File: src/rtl/id_stage_sb_if.sv
// id_stage_sb_if: IF->ID instruction handshake and ID->EX decode packet of id_stage_sb.
// master is the surrounding pipeline (IF + EX), slave is the decode stage.
interface id_stage_sb_if #(
    parameter int XLEN = 32,
    parameter int AW   = 5
);
    logic            valid_i, ack_o, ack_i, valid_o;
    logic [XLEN-1:0] instr_i, pc_i, instr_o, pc_o, rs1_o, rs2_o, imm_o;
    logic [AW-1:0]   rd_o;
    modport master (output valid_i, instr_i, pc_i, ack_i,
                    input  ack_o, valid_o, instr_o, pc_o, rs1_o, rs2_o, imm_o, rd_o);
    modport slave  (input  valid_i, instr_i, pc_i, ack_i,
                    output ack_o, valid_o, instr_o, pc_o, rs1_o, rs2_o, imm_o, rd_o);
endinterface

File: src/rtl/id_stage_sb.sv
// id_stage_sb: decode stage with a per-register outstanding-write counter scoreboard.
// Define ID_PERF_EN to add the perf_stall_o / perf_issue_o counters.
module id_stage_sb #(
    parameter int  XLEN   = 32,
    parameter int  NREGS  = 32,
    parameter int  CNT_W  = 2,
    parameter int  NUM_WB = 2,
    localparam int AW     = $clog2(NREGS)
) (
    input  logic                 clk,
    input  logic                 rst_i,
    input  logic                 flush_i,
    id_stage_sb_if.slave         bus,
    output logic [AW-1:0]        rs1a_o,
    output logic [AW-1:0]        rs2a_o,
    input  logic [XLEN-1:0]      rs1d_i,
    input  logic [XLEN-1:0]      rs2d_i,
    input  logic [NUM_WB-1:0]    wb_valid_i,
    input  logic [NUM_WB*AW-1:0] wb_rd_i,
    output logic                 stall_o,
    output logic                 sb_err_o
`ifdef ID_PERF_EN
    ,
    output logic [31:0]          perf_stall_o,
    output logic [31:0]          perf_issue_o
`endif
);
    localparam logic [6:0] OP_LUI = 7'h37, OP_AUIPC = 7'h17, OP_JAL = 7'h6f, OP_JALR = 7'h67,
                           OP_BR = 7'h63, OP_LOAD = 7'h03, OP_ST = 7'h23, OP_IMM = 7'h13,
                           OP_OP = 7'h33, OP_SYS = 7'h73;
    logic [31:0]                 ins, imm32;
    logic [6:0]                  op;
    logic [AW-1:0]               rd, rd_q;
    logic                        uses_rs1, uses_rs2, writes_rd, haz1, haz2, sat, can, accept;
    logic                        err_d, err_q, valid_q;
    logic [NREGS-1:0][CNT_W-1:0] cnt_q, cnt_d;
    logic [XLEN-1:0]             instr_q, pc_q, rs1_q, rs2_q, imm_q;

    assign ins       = bus.instr_i[31:0];
    assign op        = ins[6:0];
    assign rd        = ins[7 +: AW];
    assign rs1a_o    = ins[15 +: AW];
    assign rs2a_o    = ins[20 +: AW];
    assign writes_rd = op inside {OP_LUI, OP_AUIPC, OP_JAL, OP_JALR, OP_LOAD, OP_IMM, OP_SYS, OP_OP};
    assign uses_rs1  = op inside {OP_JALR, OP_LOAD, OP_IMM, OP_SYS, OP_OP, OP_BR, OP_ST};
    assign uses_rs2  = op inside {OP_OP, OP_BR, OP_ST};
    assign imm32 = (op inside {OP_JALR, OP_LOAD, OP_IMM, OP_SYS}) ? {{20{ins[31]}}, ins[31:20]} :
                   (op == OP_ST) ? {{20{ins[31]}}, ins[31:25], ins[11:7]} :
                   (op == OP_BR) ? {{19{ins[31]}}, ins[31], ins[7], ins[30:25], ins[11:8], 1'b0} :
                   (op inside {OP_LUI, OP_AUIPC}) ? {ins[31:12], 12'b0} :
                   (op == OP_JAL) ? {{11{ins[31]}}, ins[31], ins[19:12], ins[20], ins[30:21], 1'b0} : '0;

    // x0 is excluded from every hazard term; reset suppresses ack/stall
    assign haz1    = uses_rs1 && rs1a_o != '0 && cnt_q[rs1a_o] != '0;
    assign haz2    = uses_rs2 && rs2a_o != '0 && cnt_q[rs2a_o] != '0;
    assign sat     = writes_rd && rd != '0 && cnt_q[rd] == '1;
    assign can     = bus.valid_i && (!valid_q || bus.ack_i) && !flush_i && !rst_i;
    assign accept  = can && !haz1 && !haz2 && !sat;
    assign stall_o = can && !accept;
    assign bus.ack_o = accept;

    // signed net change per register; a negative result is an over-release
    always_comb begin
        int t;
        t     = 0;
        cnt_d = '0;
        err_d = err_q;
        for (int r = 1; r < NREGS; r++) begin
            t = int'(cnt_q[r]) + int'(accept && writes_rd && rd == AW'(r))
                - int'(flush_i && valid_q && !bus.ack_i && rd_q == AW'(r));
            for (int k = 0; k < NUM_WB; k++)
                t = t - int'(wb_valid_i[k] && wb_rd_i[k*AW +: AW] == AW'(r));
            err_d    = err_d | (t < 0);
            cnt_d[r] = t < 0 ? '0 : CNT_W'(t);
        end
    end

    always_ff @(posedge clk or posedge rst_i) begin
        if (rst_i) begin
            cnt_q   <= '0;
            err_q   <= 1'b0;
            valid_q <= 1'b0;
            instr_q <= '0;
            pc_q    <= '0;
            rs1_q   <= '0;
            rs2_q   <= '0;
            imm_q   <= '0;
            rd_q    <= '0;
        end else begin
            cnt_q <= cnt_d;
            err_q <= err_d;
            if (accept) begin
                valid_q <= 1'b1;
                instr_q <= bus.instr_i;
                pc_q    <= bus.pc_i;
                rs1_q   <= rs1d_i;
                rs2_q   <= rs2d_i;
                imm_q   <= XLEN'($signed(imm32));
                rd_q    <= writes_rd ? rd : '0;
            end else if (flush_i || bus.ack_i) begin
                valid_q <= 1'b0;
            end
        end
    end

    assign bus.valid_o = valid_q;
    assign bus.instr_o = instr_q;
    assign bus.pc_o    = pc_q;
    assign bus.rs1_o   = rs1_q;
    assign bus.rs2_o   = rs2_q;
    assign bus.imm_o   = imm_q;
    assign bus.rd_o    = rd_q;
    assign sb_err_o    = err_q;

`ifdef ID_PERF_EN
    logic [31:0] perf_stall_q, perf_issue_q;
    always_ff @(posedge clk or posedge rst_i) begin
        if (rst_i) begin
            perf_stall_q <= '0;
            perf_issue_q <= '0;
        end else begin
            perf_stall_q <= perf_stall_q + 32'(stall_o);
            perf_issue_q <= perf_issue_q + 32'(accept);
        end
    end
    assign perf_stall_o = perf_stall_q;
    assign perf_issue_o = perf_issue_q;
`endif
endmodule

File: src/flat_wrapper.sv
// flat-port wrapper written by rule: the top's interface ports become plain ports
module id_stage_sb_flat 
#(
    parameter int  XLEN   = 32,
    parameter int  NREGS  = 32,
    parameter int  CNT_W  = 2,
    parameter int  NUM_WB = 2,
    localparam int AW     = $clog2(NREGS)
)
  (clk, rst_i, flush_i, rs1a_o, rs2a_o, rs1d_i, rs2d_i, wb_valid_i, wb_rd_i, stall_o, sb_err_o, bus_valid_i, bus_instr_i, bus_pc_i, bus_ack_i, bus_ack_o, bus_valid_o, bus_instr_o, bus_pc_o, bus_rs1_o, bus_rs2_o, bus_imm_o, bus_rd_o);
  id_stage_sb_if #(.XLEN(XLEN), .AW(5)) bus_i ();
  input  logic clk;
  input  logic rst_i;
  input  logic flush_i;
  output logic [AW-1:0] rs1a_o;
  output logic [AW-1:0] rs2a_o;
  input  logic [XLEN-1:0] rs1d_i;
  input  logic [XLEN-1:0] rs2d_i;
  input  logic [NUM_WB-1:0] wb_valid_i;
  input  logic [NUM_WB*AW-1:0] wb_rd_i;
  output logic stall_o;
  output logic sb_err_o;
  input wire logic [$bits(bus_i.valid_i)-1:0] bus_valid_i;
  input wire logic [$bits(bus_i.instr_i)-1:0] bus_instr_i;
  input wire logic [$bits(bus_i.pc_i)-1:0] bus_pc_i;
  input wire logic [$bits(bus_i.ack_i)-1:0] bus_ack_i;
  output wire logic [$bits(bus_i.ack_o)-1:0] bus_ack_o;
  output wire logic [$bits(bus_i.valid_o)-1:0] bus_valid_o;
  output wire logic [$bits(bus_i.instr_o)-1:0] bus_instr_o;
  output wire logic [$bits(bus_i.pc_o)-1:0] bus_pc_o;
  output wire logic [$bits(bus_i.rs1_o)-1:0] bus_rs1_o;
  output wire logic [$bits(bus_i.rs2_o)-1:0] bus_rs2_o;
  output wire logic [$bits(bus_i.imm_o)-1:0] bus_imm_o;
  output wire logic [$bits(bus_i.rd_o)-1:0] bus_rd_o;
  assign bus_i.valid_i = bus_valid_i;
  assign bus_i.instr_i = bus_instr_i;
  assign bus_i.pc_i = bus_pc_i;
  assign bus_i.ack_i = bus_ack_i;
  assign bus_ack_o = bus_i.ack_o;
  assign bus_valid_o = bus_i.valid_o;
  assign bus_instr_o = bus_i.instr_o;
  assign bus_pc_o = bus_i.pc_o;
  assign bus_rs1_o = bus_i.rs1_o;
  assign bus_rs2_o = bus_i.rs2_o;
  assign bus_imm_o = bus_i.imm_o;
  assign bus_rd_o = bus_i.rd_o;
  id_stage_sb #(.XLEN(XLEN), .NREGS(NREGS), .CNT_W(CNT_W), .NUM_WB(NUM_WB)) u_core (.clk(clk), .rst_i(rst_i), .flush_i(flush_i), .bus(bus_i), .rs1a_o(rs1a_o), .rs2a_o(rs2a_o), .rs1d_i(rs1d_i), .rs2d_i(rs2d_i), .wb_valid_i(wb_valid_i), .wb_rd_i(wb_rd_i), .stall_o(stall_o), .sb_err_o(sb_err_o));
endmodule
File: config.mk
export PLATFORM = asap7
export DESIGN_NAME = id_stage_sb_flat
export DESIGN_NICKNAME = d
export VERILOG_FILES = /design/src/rtl/id_stage_sb_if.sv /design/src/rtl/id_stage_sb.sv /design/src/flat_wrapper.sv
export SDC_FILE = /design/constraint.sdc
export NUM_CORES = 1
export LEC_CHECK = 0
export BUFFER_PORTS_ARGS = -buffer_cell BUFx2_ASAP7_75t_R
export CORE_ASPECT_RATIO = 0.8
export CORE_MARGIN = 3
export CORE_UTILIZATION = 40
export CORNER = BC
export CTS_BUF_LIST = BUFx4_ASAP7_75t_R BUFx8_ASAP7_75t_R
export CTS_CLUSTER_DIAMETER = 8
export DETAILED_ROUTE_END_ITERATION = 10
export PLACE_DENSITY_LB_ADDON = 0.15
export SYNTH_ARGS = -nofsm -noshare
export SYNTH_HDL_FRONTEND = slang
export SYNTH_SLANG_ARGS = --single-unit
export TNS_END_PERCENT = 5
File: constraint.sdc
# times in ps, capacitances in fF
create_clock -name clk -period 750 [get_ports clk]
set_input_delay 37.5 -clock clk [delete_from_list [all_inputs] [get_ports clk]]
set_output_delay 37.5 -clock clk [all_outputs]
set_load 0.5 [all_outputs]
==> results of run 1 <==
-- worst max-delay path by stage --
| stage | slack [ps] | cells after the start | start | endpoint |
|---|---|---|---|---|
| after floorplan | 189 | 22 | u_core.cnt_q[20] | u_core.sb_err_o |
| after global placement | 145 | 19 | bus_instr_i[21] | u_core.sb_err_o |
| after detailed placement | 141 | 19 | bus_instr_i[21] | u_core.sb_err_o |
| after CTS | 181 | 18 | u_core.cnt_q[20] | u_core.sb_err_o |
| after global routing | 158 | 18 | u_core.cnt_q[20] | u_core.sb_err_o |
| final | 163 | 17 | u_core.cnt_q[20] | u_core.sb_err_o |
-- timing repair --
item / CTS / global route
endpoints found under the hold margin: 124 / 5
resized for setup: 0 / 0
hold buffers: 218 / 1
-- registers in the layout, indices dropped and copies added, names as in the netlist --
signal and count:
u_core.bus.rs2_o 32, u_core.sb_err_o 1, u_core.bus.pc_o 32, u_core.bus.instr_o 32, u_core.bus.imm_o 32, u_core.cnt_q 62, u_core.bus.rs1_o 32, u_core.bus.valid_o 1
u_core.bus.rd_o 5
-- layout make-up --
cell class	instances	area share, %
Multi-Input combinational cell	1355	47.4
Sequential cell	229	27.9
Timing Repair Buffer	553	13.2
Inverter	277	3.91
Tie cell	229	3.22
Clock buffer	40	2.11
Tap cell	208	1.95
Clock inverter	10	0.314
-- tightest hold or removal path, delay by kind of cell --
| kind | cells | cell delay [ps] |
|---|---|---|
| compound gates | 1 | 12 |
| buf+inv | 1 | 14 |
| simple gates | 1 | 19 |
-- per-layer routing --
metal	up-vias	wire length, µm	track usage (%)
M4	362	1320	5.38
M5	10	561	3.58
M6	2	3	0.0244
M1	7844	-	-
M3	1854	3960	19.4
M7	-	1	0
M2	12400	3140	22.8
-- power by group --
part / total, mW / switching (mW) / internal, mW
logic: 0.657 / 0.300 / 0.357
registers: 0.613 / 0.0997 / 0.514
clock network: 0.413 / 0.184 / 0.229
-- cells in the final DEF (no fill, tap or decap), drive strengths merged, types with 15 or more instances in the layout --
cell type  count
BUF          593
MAJ           20
XOR2          17
AND4          36
INV          286
OAI21         39
AOI21         15
OR4           52
OR5           20
AO21         154
NAND3         16
NAND2         99
NOR3          21
XNOR2        107
DFFASRHQN    229
OR3           88
OA21         162
AND5          16
OR2           34
AND2         118
TIEHI        229
NOR2          65
AND3         130
OA211         56
FA            31
-- cell families (layout without fill, tap and decap cells) --
kind of cell	after synthesis	count (layout)	share of synthesized area, %
compound gates	485	485	20.5
flops	229	229	33.7
buf+inv	420	880	9.04
xor+xnor	124	124	7.72
fa+ha+maj	51	51	3.48
other cells	1	229	0.0170
simple gates	695	695	25.6
==> summary.txt, run 1 <==
Post-Place Cell Area - 287 µm²
Worst R2R End - u_core.sb_err_o
Sequential cell area - 86.8 µm²
Initial Util - 40.6%
Worst Hold End - u_core.bus.instr_o[2]
Post-synthesis sequential area ratio - 33.7%
Total track usage - 10.4%
Setup violators final - 0
FF+latch count, synth - 229
Width of the die - 34.4 µm
Vias in the first global route - 20000
Pleak - 176 nW
Cell mode on critical path - OR4x1
Hold_sp - bus_instr_i[2]
Core box area - 634 µm²
Top post-synthesis cells by area - DFFASRHQNx1 34%, XNOR2x2 6.7%, OA21x2 6.4%
Crit path max-delay family - simple AND/OR/NAND/NOR gates
Peak VDD IR - 2.72 mV
Hold path depth - 3
Post-DP HPWL - 6830 µm
Root Driver - BUFx8
TNS Setup - 0 ps
H-Tree Depth - 1
Ant. Diodes - 0
Layout Skew - 5.78 ps
Required time of the critical path - 812 ps
RSZ-0062 raised after global routing - false
Fin. Hold Viols - 0
Final worst-path setup slack - 163 ps
Actual slew at the worst max-slew pin - 385 ps
Post-layout min period - 587 ps
Total power draw - 1.68 mW
Clock Pin Slew Worst Setup and Hold Paths - 12 ps
Final #Nets - 2851
Violated checks - slew limit
Placed insts - 2631
Number of synthesis warnings - 1
Clock Sinks - 229
Highest Clock Rate - 1700 MHz
Dpl ws - 141 ps
Arr. time, crit path - 649 ps
Multi-input logic area - 147 µm²
Via count - 22500
Share of cells above drive strength 1 - 42.8%
Clk Latency, worst-skew pair - 67 ps
Top-Level Pins - 324
Remaining antenna violation count - 0
Max_cap viols - 0
Avg Cell Area, Syn - 0.128 µm²
Routed WL per cell - 3.10 µm
Commonest cells in the netlist - 276 x INVx1, 229 x DFFASRHQNx1, 162 x OA21x2
Crit Path Max Fanout - 55
Buf/Inv on CP - 1
Status - complete, but fails checks
Iter 0 DRT Violations - 565
GRT Residual Overflow - 0
Most frequently used cell type in the post-synthesis netlist - INVx1
CP max stage cell - DFFASRHQNx1
Slowest cell delay on critical path - 61 ps
Worst setup EP type - flop
Critical Path, Cell by Cell - INVx1 -> OR4x1 -> OA211x2 -> AO221x1 -> AO32x1 -> OR2x2 -> OR3x4 -> OR4x1 -> OAI21x1 -> FAx1 -> OA211x2 -> AND3x1 -> AO211x2 -> OR4x1 -> OR5x1 -> OR4x1 -> OR4x1
Cell count after synthesis - 2005
Initial DRT Pass Iterations - 4
Die area - 986 µm²
Synth async-reset ratio - 100%
CTS tree - built
Setup crit start kind - flop
Max-slew violation total from the final report - 67
Hold WS - 4.57 ps
R2R Setup Slk - 163 ps
Post-synth cell types - 41
Inserted Clock Buffers - 30
Fin crit share - 78.3%
Mapped cell area - 257 µm²
First-pass GRT wire length - 12700 µm
DRC Markers - 0
Post-route insts no fill - 2901
CTS max path bufs - 3
PD cells - 5410 mW/mm²
Final instance area - 311 µm²
R2r worst-path depth - 17
WL final - 8990 µm
Slew headroom - -20.5%
Post-synth top area share - 33.7%
Post-layout util - 49.0%
Fillers - 3399
Routability cong. - 0.641
# port buffers - 323
Tightest Hold Check Type - in2reg
Critical path class - reg2reg
Largest net degree at the start of global routing - 108
Synthesis-to-layout area growth - 20.8%
Reg2reg start - u_core.cnt_q[20]
Vias per cell - 7.75
FP Rows - 83
Number of setup buffers added after CTS - 0
Synth area leader - DFFASRHQNx1
Post-synth top flop - DFFASRHQNx1
Die Span Y - 28.7 µm
(Power assumes the default switching activity.)
==> run 2, diff against run 1 <==
ABC_AREA = 1   (was default)
clock period = 565 ps   (was 750 ps; I/O delays follow)
==> run 2 against run 1 <==
  * The flow now finishes without violations
  * Utilization is 0.91 points higher
  * Critical path depth is 5 higher
  * Via count is 1.9% higher
  * Hold slack better by 0.28 ps
  * Total power is 24% higher
  * Sequential share of layout area is 1.9 points lower
  * Die area is 4.7% higher
  * Maximum frequency is 22% higher
  * Largest cell class unchanged
==> summary.txt, run 2 <==
Status - finished, final reports clean
Post-Place Cell Area - 303 µm²
Top-Level Pins - 324
Synthesis-to-layout area growth - 22.6%
Worst setup EP type - flop
Setup violators final - 0
Hold WS - 4.85 ps
Arr. time, crit path - 536 ps
Die area - 0.00103 mm²
CTS max path bufs - 3
Total track usage - 9.99%
Iter 0 DRT Violations - 512
Avg Cell Area, Syn - 0.121 µm²
Post-DP HPWL - 6920 µm
Synth async-reset ratio - 100%
Dpl ws - 65.6 ps
Max_cap viols - 0
Number of setup buffers added after CTS - 0
Clk Latency, worst-skew pair - 69 ps
Post-synthesis sequential area ratio - 31.8%
Setup crit start kind - flop
Top reg by flops - u_core.cnt_q
Highest Clock Rate - 2070 MHz
Clock Pin Slew Worst Setup and Hold Paths - 12 ps
Fin. Hold Viols - 0
Via count - 22900
Total power draw - 2.09 mW
Remaining antenna violation count - 0
Share of cells above drive strength 1 - 30.2%
Crit Path Max Fanout - 52
Largest net degree at the start of global routing - 112
Placed insts - 2870
Commonest cells after routing, fill and taps aside - 653 x BUFx2, 434 x INVx1, 330 x NOR2x1
WL final - 8900 µm
Required time of the critical path - 618 ps
Ant. Diodes - 0
Post-layout util - 49.9%
Synth area leader - DFFASRHQNx1
H-Tree Depth - 1
Width of the die - 35.2 µm
FP Rows - 85
Peak VDD IR - 2.21 mV
First-pass GRT wire length - 12800 µm
RSZ-0062 raised after global routing - false
Layout Skew - 4.91 ps
Worst Setup EP - u_core.sb_err_o
Mapped cell area - 273 µm²
Initial Util - 40.7%
Slew headroom - 28.3%
Most frequently used cell type in the post-synthesis netlist - INVx1
Actual slew at the worst max-slew pin - 230 ps
Post-synth top area share - 31.8%
Vias in the first global route - 20500
CTS tree - built
Critical path class - reg2reg
WL M4 - 1210 µm
TNS Setup - 0 ps
PD cells - 6260 mW/mm²
Tightest Hold Check Type - in2reg
Die Span Y - 29.3 µm
Max reg flops - 62
Pleak - 171 nW
Cell count after synthesis - 2245
Final instance area - 334 µm²
Commonest non-fill, non-tap cell in the layout - BUFx2
R2R Setup Slk - 82 ps
Final worst-path setup slack - 82.4 ps
CTS Hold Bufs - 330
Inserted Clock Buffers - 30
Top post-synthesis cells by area - DFFASRHQNx1 32%, NOR2x1 11%, INVx1 7.0%
# port buffers - 323
Root Driver - BUFx8
Initial DRT Pass Iterations - 5
Post-layout min period - 483 ps
M2 Wirelength - 3280 µm
Fin crit share - 85.4%
Vias per cell - 7.04
Worst R2R End - u_core.sb_err_o
Max-slew violation total from the final report - 0
Routability cong. - 0.613
Crit path from - u_core.cnt_q[40]
Clock Sinks - 229
Post-CTS Resized - 0
R2r worst-path depth - 22
Post-synth top flop - DFFASRHQNx1
Routed WL per cell - 2.74 µm
FF+latch count, synth - 229
Post-route insts no fill - 3252
GRT Residual Overflow - 0
Reg2reg start - u_core.cnt_q[40]
Commonest cells in the netlist - 435 x INVx1, 330 x NOR2x1, 229 x DFFASRHQNx1
Final #Nets - 3195
Core box area - 669 µm²
DRC Markers - 0
M3 WL - 4020 µm
Post-synth cell types - 40
Number of synthesis warnings - 1
==> run 2: changes by cell type in the layout (fill, tap and decap cells not counted), sizes merged, moves of 80 or more <==
cell / delta
AOI21: +84
BUF: +121
INV: +169
NAND2: +121
NOR2: +274
OA21: -152
OAI21: +87
OR3: -88
XNOR2: -80
==> run 2: how the worst min path moves through the flow <==
stage	start	endpoint	slack, ps	cells after the start
after global placement	rs1d_i[27]	u_core.bus.rs1_o[27]	43	2
after global routing	bus_instr_i[22]	u_core.bus.imm_o[2]	2	3
after detailed placement	rs2d_i[24]	u_core.bus.rs2_o[24]	43	2
after CTS	bus_instr_i[22]	u_core.bus.imm_o[2]	0.4	3
after floorplan	bus_pc_i[31]	u_core.bus.pc_o[31]	31	1
final	bus_instr_i[22]	u_core.bus.imm_o[2]	5	3
==> run 2: critical path: stages, from the launching register on <==
cell         delay, ps
DFFASRHQNx1         65
NAND2x1             28
NAND2x1             10
NAND2x1             13
OAI21x1              9
NAND3x1             14
AOI21x1             12
INVx1               10
NAND2x1             14
NAND3x2             21
BUFx6f              28
NOR3x1              36
INVx1               20
NAND2x1             13
FAx1                37
AOI21x1             13
NOR2x1              15
AOI21x1             12
NAND2x1             14
NOR2x1              10
NAND2x1             10
NOR2x1              10
NAND3x1             10
==> run 2: area by class of cell <==
class	count	area, µm²
clock buffer	42	6.84
fill	3602	335
timing repair buffer	672	49.7
tie	229	10.0
sequential	229	86.8
inverter	445	19.7
clock inverter	10	0.787
tap	213	6.21
multi-input combinational	1412	154
==> run 2: cells by family after synthesis <==
family	Yosys count	synth area share (%)
buffers and inverters	603	11.6
other	1	0.0160
xor gates and xnor gates	68	4.01
AOI/OAI and AO/OA	444	17.7
DFF	229	31.8
and+or+nand+nor	869	32.5
adders and majority gates	31	2.32
==> run 2: where the power goes <==
| group | internal [mW] | total (mW) | leakage [nW] | switching (mW) |
|---|---|---|---|---|
| clock | 0.317 | 0.564 | 6.41 | 0.247 |
| combinational | 0.373 | 0.793 | 140 | 0.420 |
| sequential | 0.617 | 0.735 | 25.3 | 0.118 |
==> run 2: metal layers <==
metal / global-route usage [%] / up-vias
M2: 23.0 / 12600
M4: 4.08 / 298
M6: 0 / 2
M5: 2.22 / 8
M1: - / 8291
M3: 19.4 / 1728
M7: 0 / -
==> run 3, diff against run 2 <==
CELL_PAD_IN_SITES_DETAIL_PLACEMENT = 0   (was default)
CELL_PAD_IN_SITES_GLOBAL_PLACEMENT = 2   (was default)
CORE_UTILIZATION = 38   (was 40)
clock period = 450 ps   (was 565 ps; I/O delays follow)
==> run 3 against run 2 <==
  * Clock-buffer cell count grew 7
  * Cell count grew 2.5%
  * Global-route usage shrank 0.31 points
  * First-iteration DRC count shrank 13%
  * Sequential share of layout area shrank 0.57 points
  * Non-clock buffer count grew 68
  * Critical endpoint unchanged
  * Largest cell class unchanged
==> summary.txt, run 3 (synthesis results as in run 2) <==
Status - finished, final reports clean
Routed WL per cell - 2.68 µm
CTS max path bufs - 3
GRT Residual Overflow - 0
Final #Nets - 3267
Final worst-path setup slack - 21.6 ps
Routability cong. - 0.598
First-pass GRT wire length - 12900 µm
Sequential cell area - 86.8 µm²
H-Tree Depth - 2
Commonest cells after routing, fill and taps aside - 678 x BUFx2, 434 x INVx1, 330 x NOR2x1
Post-Place Cell Area - 307 µm²
Tightest Hold Check Type - in2reg
PD cells - 8010 mW/mm²
Multi-input logic area - 154 µm²
Post-DP HPWL - 6950 µm
Top reg by flops - u_core.cnt_q
Crit Path Max Fanout - 10
Vias in the first global route - 20600
M3 WL - 3990 µm
Int Pwr - 1.73 mW
Initial DRT Pass Iterations - 4
Max reg flops - 62
Initial Util - 38.8%
Fillers - 3910
Hold_sp - bus_instr_i[19]
Critical path class - reg2reg
Flop pwr share - 32.8%
Clock power share - 28.8%
Commonest non-fill, non-tap cell in the layout - BUFx2
Clock Sinks - 229
Total track usage - 9.68%
Dpl ws - 21.9 ps
Required time of the critical path - 499 ps
Fin. Hold Viols - 0
Top-Level Pins - 324
Highest Clock Rate - 2330 MHz
Max-slew violation total from the final report - 0
Setup violators final - 0
Crit path from - u_core.cnt_q[12]
Core box area - 703 µm²
Layout Skew - 3.89 ps
Clock Pin Slew Worst Setup and Hold Paths - 11 ps
RSZ-0062 raised after global routing - false
Worst setup EP type - flop
Die area - 0.00108 mm²
Largest net degree at the start of global routing - 103
Setup crit start kind - flop
Clk Latency, worst-skew pair - 65 ps
Final instance area - 342 µm²
Number of setup buffers added after CTS - 0
Share of cells above drive strength 1 - 31.9%
Via count - 22700
Actual slew at the worst max-slew pin - 261 ps
Vias per cell - 6.80
Inserted Clock Buffers - 34
Switching share of power - 36.8%
FP Rows - 87
Root Driver - BUFx8
Iter 0 DRT Violations - 447
M2 Wirelength - 3540 µm
Post-layout min period - 428 ps
Peak VDD IR - 2.37 mV
# port buffers - 323
Arr. time, crit path - 478 ps
Pleak - 178 nW
Ant. Diodes - 0
Switching pwr - 1.01 mW
TNS Setup - 0 ps
Synthesis-to-layout area growth - 25.4%
Fin crit share - 95.2%
Slew headroom - 18.4%
WL final - 8950 µm
Width of the die - 35.9 µm
WL M4 - 957 µm
Die Span Y - 30.0 µm
Total power draw - 2.74 mW
Remaining antenna violation count - 0
Comb power frac - 38.4%
DRC Markers - 0
CTS tree - built
Max_cap viols - 0
Reg2reg start - u_core.cnt_q[12]
Hold WS - 5.19 ps
## run 3: repair_timing
item,4_1_cts,5_1_grt
hold buffers,355,0
endpoints found under the hold margin,164,0
resized for setup,0,0
## run 3: critical path, cell delays in order (launching register included)
cell	delay, ps
DFFASRHQNx1	67
NOR2x1	21
INVx1	10
AOI21x1	11
OAI21x1	12
NAND2x1	11
NOR2x1	10
NOR2x1	10
AOI21x1	8
NAND2x1	21
NOR3x2	23
BUFx3	29
NAND3x1	22
NAND2x1	14
FAx1	36
AOI21x1	14
OAI21x1	12
NAND2x1	10
NAND2x1	15
NOR2x1	13
NAND2x1	10
NOR2x1	11
NAND3x1	9
## run 3: area by class of cell
class	instances	share of cell area (%)
multi-input cells	1412	45.1
flip-flops and latches	229	25.4
repair buffers	740	16.3
inverters	445	5.76
tie cells	229	2.93
clock buffers	49	2.34
well taps	218	1.86
clock inverters	11	0.316
## run 3: power groups by stage
stage / combinational [mW] / clock [mW] / sequential [mW]
2_1_floorplan: 0.682 / 0 / 0.875
3_3_place_gp: 0.921 / 0 / 0.908
3_5_place_dp: 0.924 / 0 / 0.909
4_1_cts: 1.05 / 0.800 / 0.897
5_1_grt: 1.11 / 0.831 / 0.906
6_report: 1.05 / 0.789 / 0.898
## run 3: worst paths after layout
check	endpoint	slack (ps)	depth (start not counted)
max in group asynchronous	u_core.bus.pc_o[1]	287	6
worst min register to register	u_core.bus.instr_o[6]	48	2
worst max register to register	u_core.sb_err_o	22	22
min in group asynchronous	u_core.cnt_q[59]	14	5
worst min-delay path	u_core.bus.instr_o[19]	5	4
worst max-delay path	u_core.sb_err_o	22	22
## run 3: through the flow
stage          util [%]  instances
5_1_grt            48.6       3333
6_report           48.6       3333
3_5_place_dp       43.7       2918
2_1_floorplan         -       2473
3_3_place_gp       43.7       2918
4_1_cts            48.6       3333
## run 3: metal layers
metal | up-vias | global-route usage, % | share of wire [%]
M6 | 2 | 0 | 0
M2 | 12500 | 22.3 | 40
M4 | 324 | 3.74 | 11
M5 | 2 | 2.79 | 5.1
M7 | - | 0.0259 | 0.022
M1 | 8442 | - | -
M3 | 1338 | 18.4 | 45
